## config.mk

```make
export PLATFORM = asap7
export DESIGN_NAME = mmio_output_buffer_flat
export DESIGN_NICKNAME = d
export VERILOG_FILES = /design/src/rtl/mmio_output_buffer_if.sv /design/src/rtl/mmio_output_buffer.sv /design/src/flat_wrapper.sv
export SDC_FILE = /design/constraint.sdc
export NUM_CORES = 1
export LEC_CHECK = 0
export BUFFER_PORTS_ARGS = -buffer_cell BUFx3_ASAP7_75t_R
export CAP_MARGIN = 10
export CORE_MARGIN = 1.5
export CORE_UTILIZATION = 59
export CORNER = TC
export CTS_BUF_LIST = BUFx16f_ASAP7_75t_R
export DETAILED_ROUTE_END_ITERATION = 6
export HOLD_SLACK_MARGIN = 6.0
export MAX_ROUTING_LAYER = M5
export PLACE_DENSITY_LB_ADDON = 0.12
export SLEW_MARGIN = 30
export SYNTH_ARGS = -nofsm -noshare
export SYNTH_HDL_FRONTEND = slang
export SYNTH_SLANG_ARGS = --single-unit
```

## constraint.sdc

```tcl
# times in ps, capacitances in fF
create_clock -name clk -period 550 [get_ports clk]
set_clock_uncertainty 10 [all_clocks]
set_input_delay 82.5 -clock clk [delete_from_list [all_inputs] [get_ports clk]]
set_output_delay 82.5 -clock clk [all_outputs]
set_load 1 [all_outputs]
```

## src/rtl/mmio_output_buffer_if.sv

```systemverilog
// Port A bus and host-side byte stream used by mmio_output_buffer.
// The master side is the core and the host consumer. The slave side is the buffer.
interface mmio_output_buffer_if;
    // Port A request, shared with the unified memory
    logic        en_a;
    logic [3:0]  we_a;
    logic [31:0] addr_a;
    logic [31:0] din_a;

    // Read return, muxed by the core over the memory's dout_a
    logic        mmio_rd_sel;
    logic [31:0] mmio_rdata;

    // Output byte stream towards the host
    logic [7:0]  out_data;
    logic        out_valid;
    logic        out_ready;

    modport master (
        output en_a,
        output we_a,
        output addr_a,
        output din_a,
        output out_ready,
        input  mmio_rd_sel,
        input  mmio_rdata,
        input  out_data,
        input  out_valid
    );

    modport slave (
        input  en_a,
        input  we_a,
        input  addr_a,
        input  din_a,
        input  out_ready,
        output mmio_rd_sel,
        output mmio_rdata,
        output out_data,
        output out_valid
    );
endinterface

```

## src/rtl/mmio_output_buffer.sv

```systemverilog
// Memory-mapped output byte FIFO on port A.
// Stores to DATA (0x8000_0004) enqueue din_a[7:0].
// Loads of AVAIL (0x8000_0000) return the free space one edge later.
// Buffered bytes drain over a valid/ready byte stream.
// Pushes arriving while the FIFO is full with no pop are dropped and counted.
module mmio_output_buffer #(
    parameter int DEPTH = 16,
    parameter int CNT_W = $clog2(DEPTH) + 1
) (
    input  logic                 clk,
    input  logic                 reset_n,
    mmio_output_buffer_if.slave  bus,
    output logic [7:0]           drop_count
);

    localparam int PTR_W = $clog2(DEPTH);

    localparam logic [31:0]      ADDR_AVAIL = 32'h8000_0000;
    localparam logic [31:0]      ADDR_DATA  = 32'h8000_0004;
    localparam logic [CNT_W-1:0] DEPTH_C    = CNT_W'(DEPTH);
    localparam logic [CNT_W-1:0] CNT_ZERO   = {CNT_W{1'b0}};
    localparam logic [CNT_W-1:0] CNT_ONE    = CNT_W'(1);
    localparam logic [PTR_W-1:0] PTR_ONE    = PTR_W'(1);

    // Storage and state
    logic [7:0]        mem_r [DEPTH];
    logic [PTR_W-1:0]  wr_ptr_r;
    logic [PTR_W-1:0]  rd_ptr_r;
    logic [CNT_W-1:0]  count_r;
    logic [7:0]        drop_cnt_r;
    logic              rd_sel_r;
    logic [31:0]       rdata_r;

    // Decode and handshake terms
    logic              hit_avail_s;
    logic              hit_data_s;
    logic              push_req_s;
    logic              rd_req_s;
    logic              empty_s;
    logic              full_s;
    logic              valid_s;
    logic              pop_s;
    logic              push_ok_s;
    logic              drop_s;
    logic [CNT_W-1:0]  count_nxt_s;
    logic [CNT_W-1:0]  free_s;
    logic [7:0]        head_s;

    // Only the low byte of a DATA store is buffered.
    logic              din_unused_s;
    assign din_unused_s = ^bus.din_a[31:8];

    // Full 32-bit address decode of the two registers and the request type
    always_comb begin
        hit_avail_s = 1'b0;
        hit_data_s  = 1'b0;
        push_req_s  = 1'b0;
        rd_req_s    = 1'b0;
        if (bus.addr_a == ADDR_AVAIL) begin
            hit_avail_s = 1'b1;
        end else if (bus.addr_a == ADDR_DATA) begin
            hit_data_s = 1'b1;
        end else begin
            hit_avail_s = 1'b0;
            hit_data_s  = 1'b0;
        end
        if (bus.en_a) begin
            push_req_s = hit_data_s && (bus.we_a != 4'b0000);
            rd_req_s   = hit_avail_s && (bus.we_a == 4'b0000);
        end else begin
            push_req_s = 1'b0;
            rd_req_s   = 1'b0;
        end
    end

    // FIFO status and push acceptance. A full FIFO accepts a push only when a pop frees the slot in the same cycle.
    always_comb begin
        empty_s   = (count_r == CNT_ZERO);
        full_s    = (count_r == DEPTH_C);
        valid_s   = !empty_s;
        pop_s     = valid_s && bus.out_ready;
        push_ok_s = 1'b0;
        drop_s    = 1'b0;
        if (full_s) begin
            push_ok_s = push_req_s && pop_s;
            drop_s    = push_req_s && !pop_s;
        end else begin
            push_ok_s = push_req_s;
            drop_s    = 1'b0;
        end
    end

    // Next occupancy: count + push_ok - pop
    always_comb begin
        count_nxt_s = count_r;
        if (push_ok_s && !pop_s) begin
            count_nxt_s = count_r + CNT_ONE;
        end else if (!push_ok_s && pop_s) begin
            count_nxt_s = count_r - CNT_ONE;
        end else begin
            count_nxt_s = count_r;
        end
    end

    // Free space as seen before this edge's push/pop
    always_comb begin
        free_s = DEPTH_C - count_r;
    end

    // Head byte is masked to zero while empty, so stale storage never shows and a push into an empty FIFO never bypasses
    always_comb begin
        head_s = 8'h00;
        if (valid_s) begin
            head_s = mem_r[rd_ptr_r];
        end else begin
            head_s = 8'h00;
        end
    end

    // Byte storage: no reset, since contents are only visible through count
    always_ff @(posedge clk) begin
        if (push_ok_s) begin
            mem_r[wr_ptr_r] <= bus.din_a[7:0];
        end
    end

    // Pointers and occupancy. Reset discards buffered bytes immediately.
    always_ff @(posedge clk or negedge reset_n) begin
        if (!reset_n) begin
            wr_ptr_r <= {PTR_W{1'b0}};
            rd_ptr_r <= {PTR_W{1'b0}};
            count_r  <= CNT_ZERO;
        end else begin
            if (push_ok_s) begin
                wr_ptr_r <= wr_ptr_r + PTR_ONE;
            end
            if (pop_s) begin
                rd_ptr_r <= rd_ptr_r + PTR_ONE;
            end
            count_r <= count_nxt_s;
        end
    end

    // Saturating count of pushes discarded because the FIFO was full
    always_ff @(posedge clk or negedge reset_n) begin
        if (!reset_n) begin
            drop_cnt_r <= 8'h00;
        end else if (drop_s && (drop_cnt_r != 8'hFF)) begin
            drop_cnt_r <= drop_cnt_r + 8'h01;
        end
    end

    // AVAIL read return. rd_sel lasts exactly one cycle; rdata holds between reads.
    always_ff @(posedge clk or negedge reset_n) begin
        if (!reset_n) begin
            rd_sel_r <= 1'b0;
            rdata_r  <= 32'h0000_0000;
        end else begin
            rd_sel_r <= rd_req_s;
            if (rd_req_s) begin
                rdata_r <= 32'(free_s);
            end
        end
    end

    assign bus.mmio_rd_sel = rd_sel_r;
    assign bus.mmio_rdata  = rdata_r;
    assign bus.out_valid   = valid_s;
    assign bus.out_data    = head_s;
    assign drop_count      = drop_cnt_r;

endmodule

```

## src/flat_wrapper.sv

```systemverilog
// flat-port wrapper written by rule: the top's interface ports become plain ports
module mmio_output_buffer_flat 
#(
    parameter int DEPTH = 16,
    parameter int CNT_W = $clog2(DEPTH) + 1
)
  (clk, reset_n, drop_count, bus_en_a, bus_we_a, bus_addr_a, bus_din_a, bus_out_ready, bus_mmio_rd_sel, bus_mmio_rdata, bus_out_data, bus_out_valid);
  mmio_output_buffer_if bus_i ();
  input  logic clk;
  input  logic reset_n;
  output logic [7:0] drop_count;
  input wire logic [$bits(bus_i.en_a)-1:0] bus_en_a;
  input wire logic [$bits(bus_i.we_a)-1:0] bus_we_a;
  input wire logic [$bits(bus_i.addr_a)-1:0] bus_addr_a;
  input wire logic [$bits(bus_i.din_a)-1:0] bus_din_a;
  input wire logic [$bits(bus_i.out_ready)-1:0] bus_out_ready;
  output wire logic [$bits(bus_i.mmio_rd_sel)-1:0] bus_mmio_rd_sel;
  output wire logic [$bits(bus_i.mmio_rdata)-1:0] bus_mmio_rdata;
  output wire logic [$bits(bus_i.out_data)-1:0] bus_out_data;
  output wire logic [$bits(bus_i.out_valid)-1:0] bus_out_valid;
  assign bus_i.en_a = bus_en_a;
  assign bus_i.we_a = bus_we_a;
  assign bus_i.addr_a = bus_addr_a;
  assign bus_i.din_a = bus_din_a;
  assign bus_i.out_ready = bus_out_ready;
  assign bus_mmio_rd_sel = bus_i.mmio_rd_sel;
  assign bus_mmio_rdata = bus_i.mmio_rdata;
  assign bus_out_data = bus_i.out_data;
  assign bus_out_valid = bus_i.out_valid;
  mmio_output_buffer #(.DEPTH(DEPTH), .CNT_W(CNT_W)) u_core (.clk(clk), .reset_n(reset_n), .bus(bus_i), .drop_count(drop_count));
endmodule
```

Word level (Yosys, flattened, before mapping)
Memories as Yosys holds them, arrays and structs flattened.
Cells that the tools add are included.
{"block": "classes", "reduce_logical": 15, "n_eq_ne": 4, "add_sub_neg": 6, "n_mux": 12}
{"cell": "32-bit == test (second input constant)", "n": 2}
{"cell": "5-bit two-way mux", "n": 2}
{"cell": "1-bit two-way mux", "n": 9}
{"cell": "4-bit by 1-bit adder with 4-bit output (second input constant)", "n": 2}
{"cell": "8-bit by 1-bit adder with 8-bit output (second input constant)", "n": 1}
{"cell": "1-bit logical AND", "n": 8}
{"cell": "8-bit two-way mux", "n": 1}
{"cell": "8-bit inequality test (second input constant)", "n": 1}
{"cell": "5-bit by 1-bit adder with 5-bit output (second input constant)", "n": 1}
{"cell": "5-bit == test (second input constant)", "n": 1}
{"cell": "5-bit zero test", "n": 1}
{"cell": "5-bit by 1-bit subtractor with 5-bit output (second input constant)", "n": 1}
{"cell": "5-bit subtractor (first input constant)", "n": 1}
{"cell": "4-bit zero test", "n": 1}
{"cell": "4-bit nonzero test", "n": 1}
{"cell": "1-bit zero test", "n": 3}
{"cell": "2-bit nonzero test", "n": 1}
{"block": "totals", "elab_cells": 44, "out_inout_bits": 50, "ram_bits": 128, "mem_count": 1, "register_bits": 27}
{"memory": "u_core.mem_r", "depth": 16, "word_bits": 8, "rd": 1, "rd_clocked_by_memory_dff": 0, "wr": 1, "line_no": "mmio_output_buffer.sv:26", "source": "logic [7:0] mem_r [DEPTH];"}

Logic depth before layout (Yosys ltp)
Gate-level depths: netlist of run 1.
{"block": "logic_depth", "word_depth": 11, "depth_mapped": 13, "mapped_depth_nobuf": 11}

Worst setup path after synthesis of run 1
No wires, ideal clock.
{"block": "synth_timing", "path_kind": "input-to-reg", "start": "in bus_addr_a[28]", "end": "reg u_core.count_r[4]", "arrival_ps": 447.3, "cell_stages": 13, "setup_ps": 8.5, "t_required_ps": 531.5, "n_path_buf": 2, "setup_slack_ps": 84.2, "cell_sequence": "OR4x1 > OR5x1 > OR4x1 > BUFx3 > OR4x1 > BUFx3 > INVx1 > FAx1 > INVx1 > AND3x1 > OA211x2 > AO21x1 > XNOR2x2"}
{"block": "synth_between", "elab_chain_len": 10, "elab_cells_between_ends": 13, "classes_between": "eq/ne (2); mux (5); reduce/logical (6)"}
{"item": "start: declaration", "line_no": "flat_wrapper.sv:14", "source": "input wire logic [$bits(bus_i.addr_a)-1:0] bus_addr_a;"}
{"item": "32-bit == test", "line_no": "mmio_output_buffer.sv:61", "source": "end else if (bus.addr_a == ADDR_DATA) begin"}
{"item": "1-bit two-way mux", "line_no": "mmio_output_buffer.sv:61"}
{"item": "1-bit two-way mux *", "line_no": "mmio_output_buffer.sv:59", "source": "if (bus.addr_a == ADDR_AVAIL) begin"}
{"item": "1-bit logical AND *", "line_no": "mmio_output_buffer.sv:68", "source": "push_req_s = hit_data_s && (bus.we_a != 4'b0000);"}
{"item": "1-bit two-way mux *", "line_no": "mmio_output_buffer.sv:67", "source": "if (bus.en_a) begin"}
{"item": "1-bit logical AND", "line_no": "mmio_output_buffer.sv:85", "source": "push_ok_s = push_req_s && pop_s;"}
{"item": "1-bit two-way mux *", "line_no": "mmio_output_buffer.sv:84", "source": "if (full_s) begin"}
{"item": "1-bit zero test", "line_no": "mmio_output_buffer.sv:98", "source": "end else if (!push_ok_s && pop_s) begin"}
{"item": "1-bit logical AND", "line_no": "mmio_output_buffer.sv:98"}
{"item": "2-bit nonzero test (no source line)"}
{"item": "end signal: assignment", "line_no": "mmio_output_buffer.sv:140", "source": "count_r <= count_nxt_s;"}
{"item": "end: declaration", "line_no": "mmio_output_buffer.sv:29", "source": "logic [CNT_W-1:0] count_r;"}
Every way passes the cells marked *; elsewhere a longest branch is shown, timed or not.
A chain may end at the register's enable or synchronous reset.

Final worst setup path of run 1
{"block": "layout_timing", "start": "reg u_core.rd_ptr_r[1]", "end": "out bus_out_data[6]"}
{"block": "layout_between", "elab_chain_len": 2}
{"item": "start: declaration", "line_no": "mmio_output_buffer.sv:28", "source": "logic [PTR_W-1:0] rd_ptr_r;"}
{"item": "start signal: assignment", "line_no": "mmio_output_buffer.sv:131", "source": "rd_ptr_r <= {PTR_W{1'b0}};"}
{"item": "start signal: assignment", "line_no": "mmio_output_buffer.sv:138", "source": "rd_ptr_r <= rd_ptr_r + PTR_ONE;"}
{"item": "memory read 16 x 8 bit"}
{"item": "8-bit two-way mux", "line_no": "mmio_output_buffer.sv:113", "source": "if (valid_s) begin"}
{"item": "end: declaration", "line_no": "flat_wrapper.sv:19", "source": "output wire logic [$bits(bus_i.out_data)-1:0] bus_out_data;"}
Every way passes these cells.

==> results of run 1 <==
[metrics by stage]
step	utilization	area [sq um]
6_report	0.658	127
5_1_grt	0.658	127
4_1_cts	0.658	127
3_5_place_dp	0.623	120
3_3_place_gp	0.623	120
2_1_floorplan	-	120
[where the power goes]
part	leakage (nW)	switching, mW	internal (mW)
Combinational	79.3	0.187	0.198
Clock	10.1	0.153	0.223
Sequential	31.9	0.0153	0.338
[area by class of cell]
cell class / instances / area, sq um / share of cell area
Sequential cell: 155 / 47.6 / 0.374
Clock buffer: 17 / 5.45 / 0.0429
Inverter: 103 / 4.51 / 0.0354
Tap cell: 102 / 2.97 / 0.0234
Timing Repair Buffer: 79 / 6.97 / 0.0548
Multi-Input combinational cell: 564 / 56.1 / 0.441
Clock inverter: 15 / 1.24 / 0.00975
Tie cell: 54 / 2.36 / 0.0186
[metal layers]
layer,GRT usage,vias to the layer above,share of wire
M7,-,-,0
M6,-,0,0
M5,0.0199,0,0.023
M4,0.0295,47,0.092
M3,0.180,419,0.47
M2,0.232,4188,0.41
M1,-,3079,-
[kinds of logic after synthesis]
logic type / count (synthesis) / share of synthesized area
buf+inv: 199 / 0.115
compound gates: 218 / 0.194
other cells: 2 / 0.000746
xor+xnor: 17 / 0.0235
fa+ha+maj: 2 / 0.00348
simple gates: 327 / 0.257
flops: 155 / 0.405
[worst max-delay path, cell delays in order, from the launching register on]
cell and delay, ps:
DFFASRHQNx1 58, INVx1 80, OA211x2 84, OR3x1 35
AND3x1 22, OA21x2 26, BUFx3 18
[final timing paths]
check                      slack (ps)              endpoint  depth (start not counted)
min reg2reg                        48  u_core.drop_count[7]                          1
min in group clk                   48  u_core.drop_count[7]                          1
min                                19  u_core.drop_count[6]                          1
max                                71       bus_out_data[6]                          6
max in group asynchronous         479    u_core.rd_ptr_r[2]                          1
max reg2reg                        74     u_core.count_r[4]                         11
[synth_stat cells, types with 3 or more instances]
master       count
XOR2x2           3
BUFx2           66
OR2x2            5
AND4x1           3
NAND2x1        169
BUFx3            9
OR3x1           43
BUFx12f          4
BUFx4f           3
OA211x2         65
INVx1          103
XNOR2x2         12
OR5x1           17
AO21x1          36
OA21x2         109
DFFHQNx1       128
DFFASRHQNx1     27
AOI21x1          3
OR4x1           22
BUFx6f          14
AND3x1          22
AND2x2          37
OAI21x1          5
[flip-flops by register name (all words and copies together), names as in the netlist]
signal / count
u_core.bus.mmio_rd_sel: 1
u_core.bus.mmio_rdata: 5
u_core.mem_r: 128
u_core.rd_ptr_r: 4
u_core.drop_count: 8
u_core.count_r: 5
u_core.wr_ptr_r: 4
==> flow_metrics.py, run 1 <==
metrics = {
    "power_and_ir_drop": {
        "p_per_area_nw_per_um2": 8760,
        "power_mw": 1.11,
        "irDropWorstVdd_v": 0.00438,
        "power.static_leakage_nw": 121,
    },
    "grt": {
        "grt_overflow": 0,
        "track_usage": 0.123,
        "grt_pass1_vias": 6917,
        "grt_max_degree": 65,
        "grt_pass1_wl_mm": 3.48,
    },
    "cells_and_area": {
        "drive_gt1_frac": 0.350,
        "nets": 1048,
        "diodes": 0,
        "fillCellCount": 1030,
        "final_cells": 1089,
        "layout_common_cells": "NAND2x1 (169), DFFHQNx1 (128), OA21x2 (109)",
        "synthToLayoutAreaGrowth_pct": 8.42,
        "final_common_cell": "NAND2x1",
    },
    "place": {
        "dpl_worst_slack_ps": 69.8,
        "gp_congestion": 0.590,
        "port_buffers": 70,
        "dp_hpwl_mm": 1.48,
        "place_inst": 1057,
    },
    "timing": {
        "relSlewSlack": 0.355,
        "grt_setup_unrepaired": "no",
        "holdWs_ps": 18.8,
        "max_freq_mhz": 2090,
        "setup_viol": 0,
        "fin_crit_ps": 479,
        "max_slew.worst_pin.slew_ps": 206,
        "drv_slew": 0,
        "hold_violations": 0,
        "worst_slack_ps": 71.1,
        "finalCritPeriodShare": 0.871,
        "setup-tns-final_ps": 0,
    },
    "worst_hold_path": {
        "min_path_type": "in -> async",
    },
    "cts": {
        "holdBufCountCts": 0,
        "clkSinkCount": 155,
        "post_cts_resized": 0,
        "postCtsSetupRepairBufs": 0,
        "path_clk_slew_ps": 13,
        "numCtsBuffers": 17,
        "cts_tree": "done",
        "clock_path_buffers": 2,
        "cts_root_buf": "BUFx16f",
        "insertion_delay_ps": 60,
        "htree_levels": 4,
    },
    "drt": {
        "via_count": 7733,
        "m4_length_microns": 206,
        "wl_m3_mm": 1.06,
        "via_per_inst": 7.10,
        "post-route-drc-count": 0,
        "wl_per_cell_microns": 2.06,
        "m2Wirelength_microns": 928,
        "first_pass_iters": 4,
        "detail-route-antenna-nets": 0,
        "drtIter0Drc": 147,
        "wl_mm": 2.25,
    },
    "synthesis": {
        "syn_area_sq_um": 117,
        "synth_top_area_cell": "DFFHQNx1",
        "synth.distinct_cells": 32,
        "yosysSeqAreaShare": 0.405,
        "ys_seq_elements": 155,
        "syn_avg_cell_area_sq_um": 0.127,
        "async_flop_share": 0.174,
        "synth_top_area_frac": 0.318,
        "synthFlopType": "DFFHQNx1",
        "yosysWarnings": 1,
        "yosys-top-cells-area": "DFFHQNx1 (32%), NAND2x1 (13%), OA21x2 (9.5%)",
        "syn_inst": 920,
    },
    "worst_setup_path": {
        "timing.rr.start": "u_core.count_r[1]",
        "criticalPathCategory": "reg -> out",
        "crit_path_end_kind": "output pin",
        "cp.required_ps": 458,
        "critical_path.startpoint": "u_core.rd_ptr_r[1]",
        "crit_path_max_fanout": 32,
        "crit_arrival_ps": 386,
        "crit_path_start_kind": "flop",
    },
    "floorplan": {
        "die_h_microns": 17.1,
        "initial_core_util": 0.607,
        "die_area_sq_um": 292,
        "dieWidth_microns": 17.1,
        "row_count": 51,
        "io_pins": 122,
        "coreArea_sq_um": 193,
    },
    "run_status": {
        "outcome": "finished, final reports clean",
    },
    "run": {
        "max_cap_viol_count": 0,
    },
}
(Power assumes the default switching activity.)
==> run 2, diff against run 1 <==
--- a/config.mk
+++ b/config.mk
@@ -5,10 +5,11 @@
 export SDC_FILE = /design/constraint.sdc
 export NUM_CORES = 1
 export LEC_CHECK = 0
+export ABC_AREA = 1
 export BUFFER_PORTS_ARGS = -buffer_cell BUFx3_ASAP7_75t_R
 export CAP_MARGIN = 10
 export CORE_MARGIN = 1.5
-export CORE_UTILIZATION = 59
+export CORE_UTILIZATION = 60
 export CORNER = TC
 export CTS_BUF_LIST = BUFx16f_ASAP7_75t_R
 export DETAILED_ROUTE_END_ITERATION = 6
==> flow_metrics.py, run 2 <==
metrics = {
    "drt": {
        "first_pass_iters": 5,
        "post-route-drc-count": 0,
        "wl_mm": 2.75,
        "drtIter0Drc": 169,
        "via_count": 9092,
        "wl_per_cell_microns": 2.12,
        "detail-route-antenna-nets": 0,
        "via_per_inst": 7.03,
    },
    "grt": {
        "grt_pass1_wl_mm": 4.28,
        "grt_max_degree": 42,
        "grt_overflow": 0,
        "track_usage": 0.133,
        "grt_pass1_vias": 8459,
    },
    "run_status": {
        "outcome": "finished, final reports clean",
    },
    "timing": {
        "hold_violations": 0,
        "max_freq_mhz": 2040,
        "setup-tns-final_ps": 0,
        "setup_viol": 0,
        "fin_crit_ps": 490,
        "relSlewSlack": 0.295,
        "drv_slew": 0,
        "max_slew.worst_pin.slew_ps": 226,
        "grt_setup_unrepaired": "no",
        "finalCritPeriodShare": 0.891,
    },
    "synthesis": {
        "ys_top_cells_by_count": "NAND2x1 (146), INVx1 (145), DFFHQNx1 (128)",
        "yosys-top-cells-area": "DFFHQNx1 (27%), NAND3x1 (12%), NAND2x1 (9.2%)",
        "synth_top_area_cell": "DFFHQNx1",
        "synthFlopType": "DFFHQNx1",
        "yosysWarnings": 1,
        "synth_compound_area_frac": 0.207,
        "async_flop_share": 0.174,
        "yosysSeqAreaShare": 0.343,
        "syn_area_sq_um": 139,
        "ys_seq_elements": 155,
        "syn_inst": 1112,
        "synth.distinct_cells": 34,
        "yosys.area_share.adder": 0.00294,
        "syn_avg_cell_area_sq_um": 0.125,
        "synth_xor_area_frac": 0.0196,
        "synth_comb_area_leader": "simple AND/OR/NAND/NOR gates",
        "yosys.area_share.simple": 0.323,
        "yosysMostFrequentCell": "NAND2x1",
        "synth_top_area_frac": 0.269,
    },
    "place": {
        "place_inst": 1257,
        "port_buffers": 70,
        "dp_hpwl_mm": 1.84,
        "gp_congestion": 0.608,
    },
    "power_and_ir_drop": {
        "p_per_area_nw_per_um2": 7330,
        "power.static_leakage_nw": 133,
        "power_mw": 1.11,
        "irDropWorstVdd_v": 0.00536,
    },
    "cts": {
        "post_cts_resized": 0,
        "cts_root_buf": "BUFx16f",
        "cts_tree": "done",
        "insertion_delay_ps": 61,
        "numCtsBuffers": 17,
        "htree_levels": 4,
        "clkSinkCount": 155,
        "holdBufCountCts": 0,
        "path_clk_slew_ps": 13,
        "postCtsSetupRepairBufs": 0,
        "clock_path_buffers": 2,
    },
    "cells_and_area": {
        "synthToLayoutAreaGrowth_pct": 9.38,
        "layout_common_cells": "INVx1 (148), NAND2x1 (146), DFFHQNx1 (128)",
        "drive_gt1_frac": 0.189,
        "top_register": "u_core.mem_r",
        "final_common_cell": "INVx1",
        "largest_register_ffs": 128,
        "nets": 1244,
        "diodes": 0,
        "final_cells": 1293,
    },
    "worst_setup_path": {
        "cp_slowest_cell": "DFFASRHQNx1",
        "crit_path_end_kind": "flop",
        "criticalPathCategory": "reg -> reg",
        "slowest_delay_ps": 86,
        "r2r_end": "u_core.count_r[3]",
        "worstRegToRegCells": 13,
        "rrSetupSlack_ps": 60,
        "crit_path_frequent_cell": "INVx1",
        "cp.required_ps": 579,
        "crit_arrival_ps": 519,
        "crit_path_max_fanout": 10,
        "path_cells": "NAND2x2 > NOR2x1 > AND2x2 > NOR2x1 > INVx1 > NAND3x1 > INVx1 > FAx1 > FAx1 > INVx1 > AOI21x1 > AOI21x1 > XOR2x2",
        "timing.rr.start": "u_core.count_r[0]",
        "crit_path_start_kind": "flop",
    },
    "floorplan": {
        "coreArea_sq_um": 225,
        "row_count": 55,
        "die_area_sq_um": 332,
        "die_h_microns": 18.2,
        "io_pins": 122,
        "initial_core_util": 0.616,
        "dieWidth_microns": 18.2,
    },
    "run": {
        "max_cap_viol_count": 0,
    },
    "worst_hold_path": {
        "min_path_type": "in -> async",
    },
}
==> run 2: cell count changes in the layout (fill, tap and decap cells not counted), sizes merged, moves of 41 or more <==
cell   change
AO21      +66
INV       +41
OA211     -64
OA21      -69
NOR2     +107
OAI21     +79
NAND3    +101
==> run 2: how the worst max path moves through the flow <==
stage                 startpoint                end  slack (ps)  depth (start not counted)
2_1_floorplan  u_core.count_r[0]  u_core.count_r[3]          76                         14
3_3_place_gp   u_core.count_r[0]  u_core.count_r[3]          68                         13
3_5_place_dp   u_core.count_r[0]  u_core.count_r[3]          66                         13
4_1_cts        u_core.count_r[0]  u_core.count_r[3]          57                         13
5_1_grt        u_core.count_r[0]  u_core.count_r[3]          42                         13
6_report       u_core.count_r[0]  u_core.count_r[3]          60                         13
==> run 2: final cells by class <==
class	instances	area (sq um)
Fill cell	1253	73.5
Tap cell	110	3.21
Timing Repair Buffer	92	8.63
Tie cell	54	2.36
Inverter	146	6.40
Sequential cell	155	47.6
Clock buffer	17	5.45
Multi-Input combinational cell	704	76.6
Clock inverter	15	1.63
==> run 2: per-layer routing <==
metal	GRT usage	routed length (microns)
M7	-	0
M2	0.241	1060
M6	-	0
M3	0.205	1350
M4	0.0256	256
M5	0.0254	87
==> run 2: logic make-up (layout without fill, tap and decap cells) <==
logic type | after synthesis | in the layout
other | 2 | 54
adders and majority gates | 2 | 2
buffers and inverters | 251 | 270
AOI/OAI and AO/OA | 272 | 272
xor gates and xnor gates | 17 | 17
DFF | 155 | 155
and+or+nand+nor | 413 | 413
==> run 2: power by group <==
part	internal [mW]	total, mW	switching, mW
Sequential	0.342	0.356	0.0145
Clock	0.223	0.379	0.156
Combinational	0.169	0.379	0.209
Total	0.733	1.11	0.380
==> run 2: worst max-delay path: cells and delay by family (launching register included) <==
family,cells,cell delay [ps]
AOI/OAI and AO/OA,2,29
xor gates and xnor gates,1,24
adders and majority gates,2,76
buffers and inverters,3,70
DFF,1,86
and+or+nand+nor,5,171
==> run 2: metrics by stage <==
| stage | hold slack (ps) | util | setup WS, ps | instance area [sq um] |
|---|---|---|---|---|
| 2_1_floorplan | 43.6 | - | 76.5 | 141 |
| 3_3_place_gp | 46.4 | 0.640 | 67.5 | 144 |
| 3_5_place_dp | 45.3 | 0.640 | 65.6 | 144 |
| 4_1_cts | 19.5 | 0.671 | 57.2 | 151 |
| 5_1_grt | 17.5 | 0.674 | 41.5 | 152 |
| 6_report | 16.6 | 0.674 | 60.0 | 152 |
==> run 3, diff against run 2 <==
--- a/config.mk
+++ b/config.mk
@@ -6,8 +6,7 @@
 export NUM_CORES = 1
 export LEC_CHECK = 0
 export ABC_AREA = 1
-export BUFFER_PORTS_ARGS = -buffer_cell BUFx3_ASAP7_75t_R
-export CAP_MARGIN = 10
+export BUFFER_PORTS_ARGS = -buffer_cell BUFx4_ASAP7_75t_R
 export CORE_MARGIN = 1.5
 export CORE_UTILIZATION = 60
 export CORNER = TC
==> flow_metrics.py, run 3 (synthesis results as in run 2) <==
metrics = {
    "worst_setup_path": {
        "rrSetupSlack_ps": 60,
        "path_buf_inv": 2,
        "path_cells": "NOR2x1 > BUFx3 > AO32x1 > OA21x2 > OAI21x1 > AOI21x1 > BUFx4",
        "timing.rr.start": "u_core.count_r[0]",
        "cp_slowest_cell": "DFFASRHQNx1",
        "crit_arrival_ps": 406,
        "crit_path_max_fanout": 12,
        "crit_path_end_kind": "output pin",
        "slowest_delay_ps": 98,
        "r2r_end": "u_core.count_r[3]",
        "cp.required_ps": 458,
        "crit_path_start_kind": "flop",
        "crit_family": "flip-flops",
        "worstRegToRegCells": 13,
        "criticalPathCategory": "reg -> out",
    },
    "power_and_ir_drop": {
        "power_frac_seq": 0.315,
        "clockPowerShare": 0.354,
        "irDropWorstVdd_v": 0.00433,
        "p_per_area_nw_per_um2": 7450,
        "p_int_uw": 763,
        "power_mw": 1.14,
        "switching_share": 0.333,
        "power.static_leakage_nw": 135,
        "combinationalPowerShare": 0.331,
        "switchingPower_uw": 380,
    },
    "run_status": {
        "outcome": "finished, final reports clean",
    },
    "cts": {
        "postCtsSetupRepairBufs": 0,
        "path_clk_slew_ps": 12,
        "cts_tree": "done",
        "numCtsBuffers": 17,
        "cts_root_buf": "BUFx16f",
        "htree_levels": 4,
        "clock_path_buffers": 2,
        "clkSinkCount": 155,
        "insertion_delay_ps": 60,
        "holdBufCountCts": 0,
        "post_cts_resized": 0,
    },
    "floorplan": {
        "die_area_sq_um": 332,
        "dieWidth_microns": 18.2,
        "io_pins": 122,
        "initial_core_util": 0.616,
        "row_count": 55,
        "die_h_microns": 18.2,
        "coreArea_sq_um": 225,
    },
    "drt": {
        "first_pass_iters": 4,
        "detail-route-antenna-nets": 0,
        "wl_mm": 2.71,
        "via_per_inst": 7.10,
        "post-route-drc-count": 0,
        "via_count": 9181,
        "drtIter0Drc": 188,
        "wl_per_cell_microns": 2.09,
    },
    "timing": {
        "setup-tns-final_ps": 0,
        "grt_setup_unrepaired": "no",
        "drv_slew": 0,
        "finalCritPeriodShare": 0.906,
        "holdWs_ps": 21.8,
        "max_freq_mhz": 2010,
        "hold_violations": 0,
        "max_slew.worst_pin.slew_ps": 213,
        "setup_viol": 0,
        "relSlewSlack": 0.334,
        "fin_crit_ps": 499,
    },
    "grt": {
        "grt_pass1_wl_mm": 4.27,
        "grt_overflow": 0,
        "track_usage": 0.132,
        "grt_max_degree": 41,
        "grt_pass1_vias": 8367,
    },
    "cells_and_area": {
        "post-route-util": 0.681,
        "largest_register_ffs": 128,
        "synthToLayoutAreaGrowth_pct": 10.5,
        "final_cells": 1294,
        "nets": 1245,
        "drive_gt1_frac": 0.191,
        "diodes": 0,
        "top_register": "u_core.mem_r",
        "layout_common_cells": "INVx1 (146), NAND2x1 (146), DFFHQNx1 (128)",
    },
    "place": {
        "gp_congestion": 0.608,
        "dp_hpwl_mm": 1.84,
        "port_buffers": 70,
        "place_inst": 1258,
    },
    "worst_hold_path": {
        "min_path_type": "in -> async",
    },
    "run": {
        "max_cap_viol_count": 0,
    },
}
run 3: changes by cell type in the layout (fill, tap and decap cells not counted), sizes merged:
cell / delta
INV: -2
BUF: +3
run 3: power groups by stage:
stage | combinational (mW) | clock [mW] | sequential (mW)
floorplan | 0.307 | 0 | 0.359
global placement | 0.377 | 0 | 0.368
detailed placement | 0.379 | 0 | 0.368
CTS | 0.380 | 0.407 | 0.360
global route | 0.394 | 0.417 | 0.361
finish | 0.378 | 0.405 | 0.360
run 3: layout make-up:
class	count	area [sq um]
multi-input combinational	704	76.6
fill	1244	71.9
sequential	155	47.6
timing repair buffer	93	9.68
inverter	146	6.40
clock buffer	19	6.09
tap	110	3.21
tie	54	2.36
clock inverter	13	1.50
run 3: through the flow:
stage	worst slack [ps]	instance area, sq um
global placement	68.5	145
global route	36.8	153
finish	51.5	153
CTS	50.4	153
detailed placement	66.4	145
floorplan	76.5	141
run 3: worst max-delay path by stage:
| stage | from | end | slack [ps] | cells after the start |
|---|---|---|---|---|
| after floorplan | u_core.count_r[0] | u_core.count_r[3] | 76 | 14 |
| after global placement | u_core.count_r[0] | u_core.count_r[3] | 68 | 13 |
| after detailed placement | u_core.count_r[0] | u_core.count_r[3] | 66 | 13 |
| after CTS | u_core.rd_ptr_r[1] | bus_out_data[6] | 50 | 7 |
| after global routing | u_core.rd_ptr_r[1] | bus_out_data[1] | 37 | 7 |
| final | u_core.rd_ptr_r[1] | bus_out_data[1] | 51 | 7 |
run 3: layer usage:
metal	global-route usage	up-vias	routed length (microns)
M3	0.198	501	1300
M2	0.247	4992	1070
M6	-	0	0
M4	0.0271	88	253
M5	0.0221	0	83
M7	-	-	0
M1	-	3600	-
run 3: worst register-to-register path, stage by stage, from the launching register on:
cell         delay (ps)
DFFASRHQNx1          86
NAND2x2              33
NOR2x1               27
AND2x2               47
NOR2x1               24
INVx1                24
NAND3x1              40
INVx1                22
FAx1                 46
FAx1                 33
INVx1                25
AOI21x1              15
AOI21x1              15
XOR2x2               24
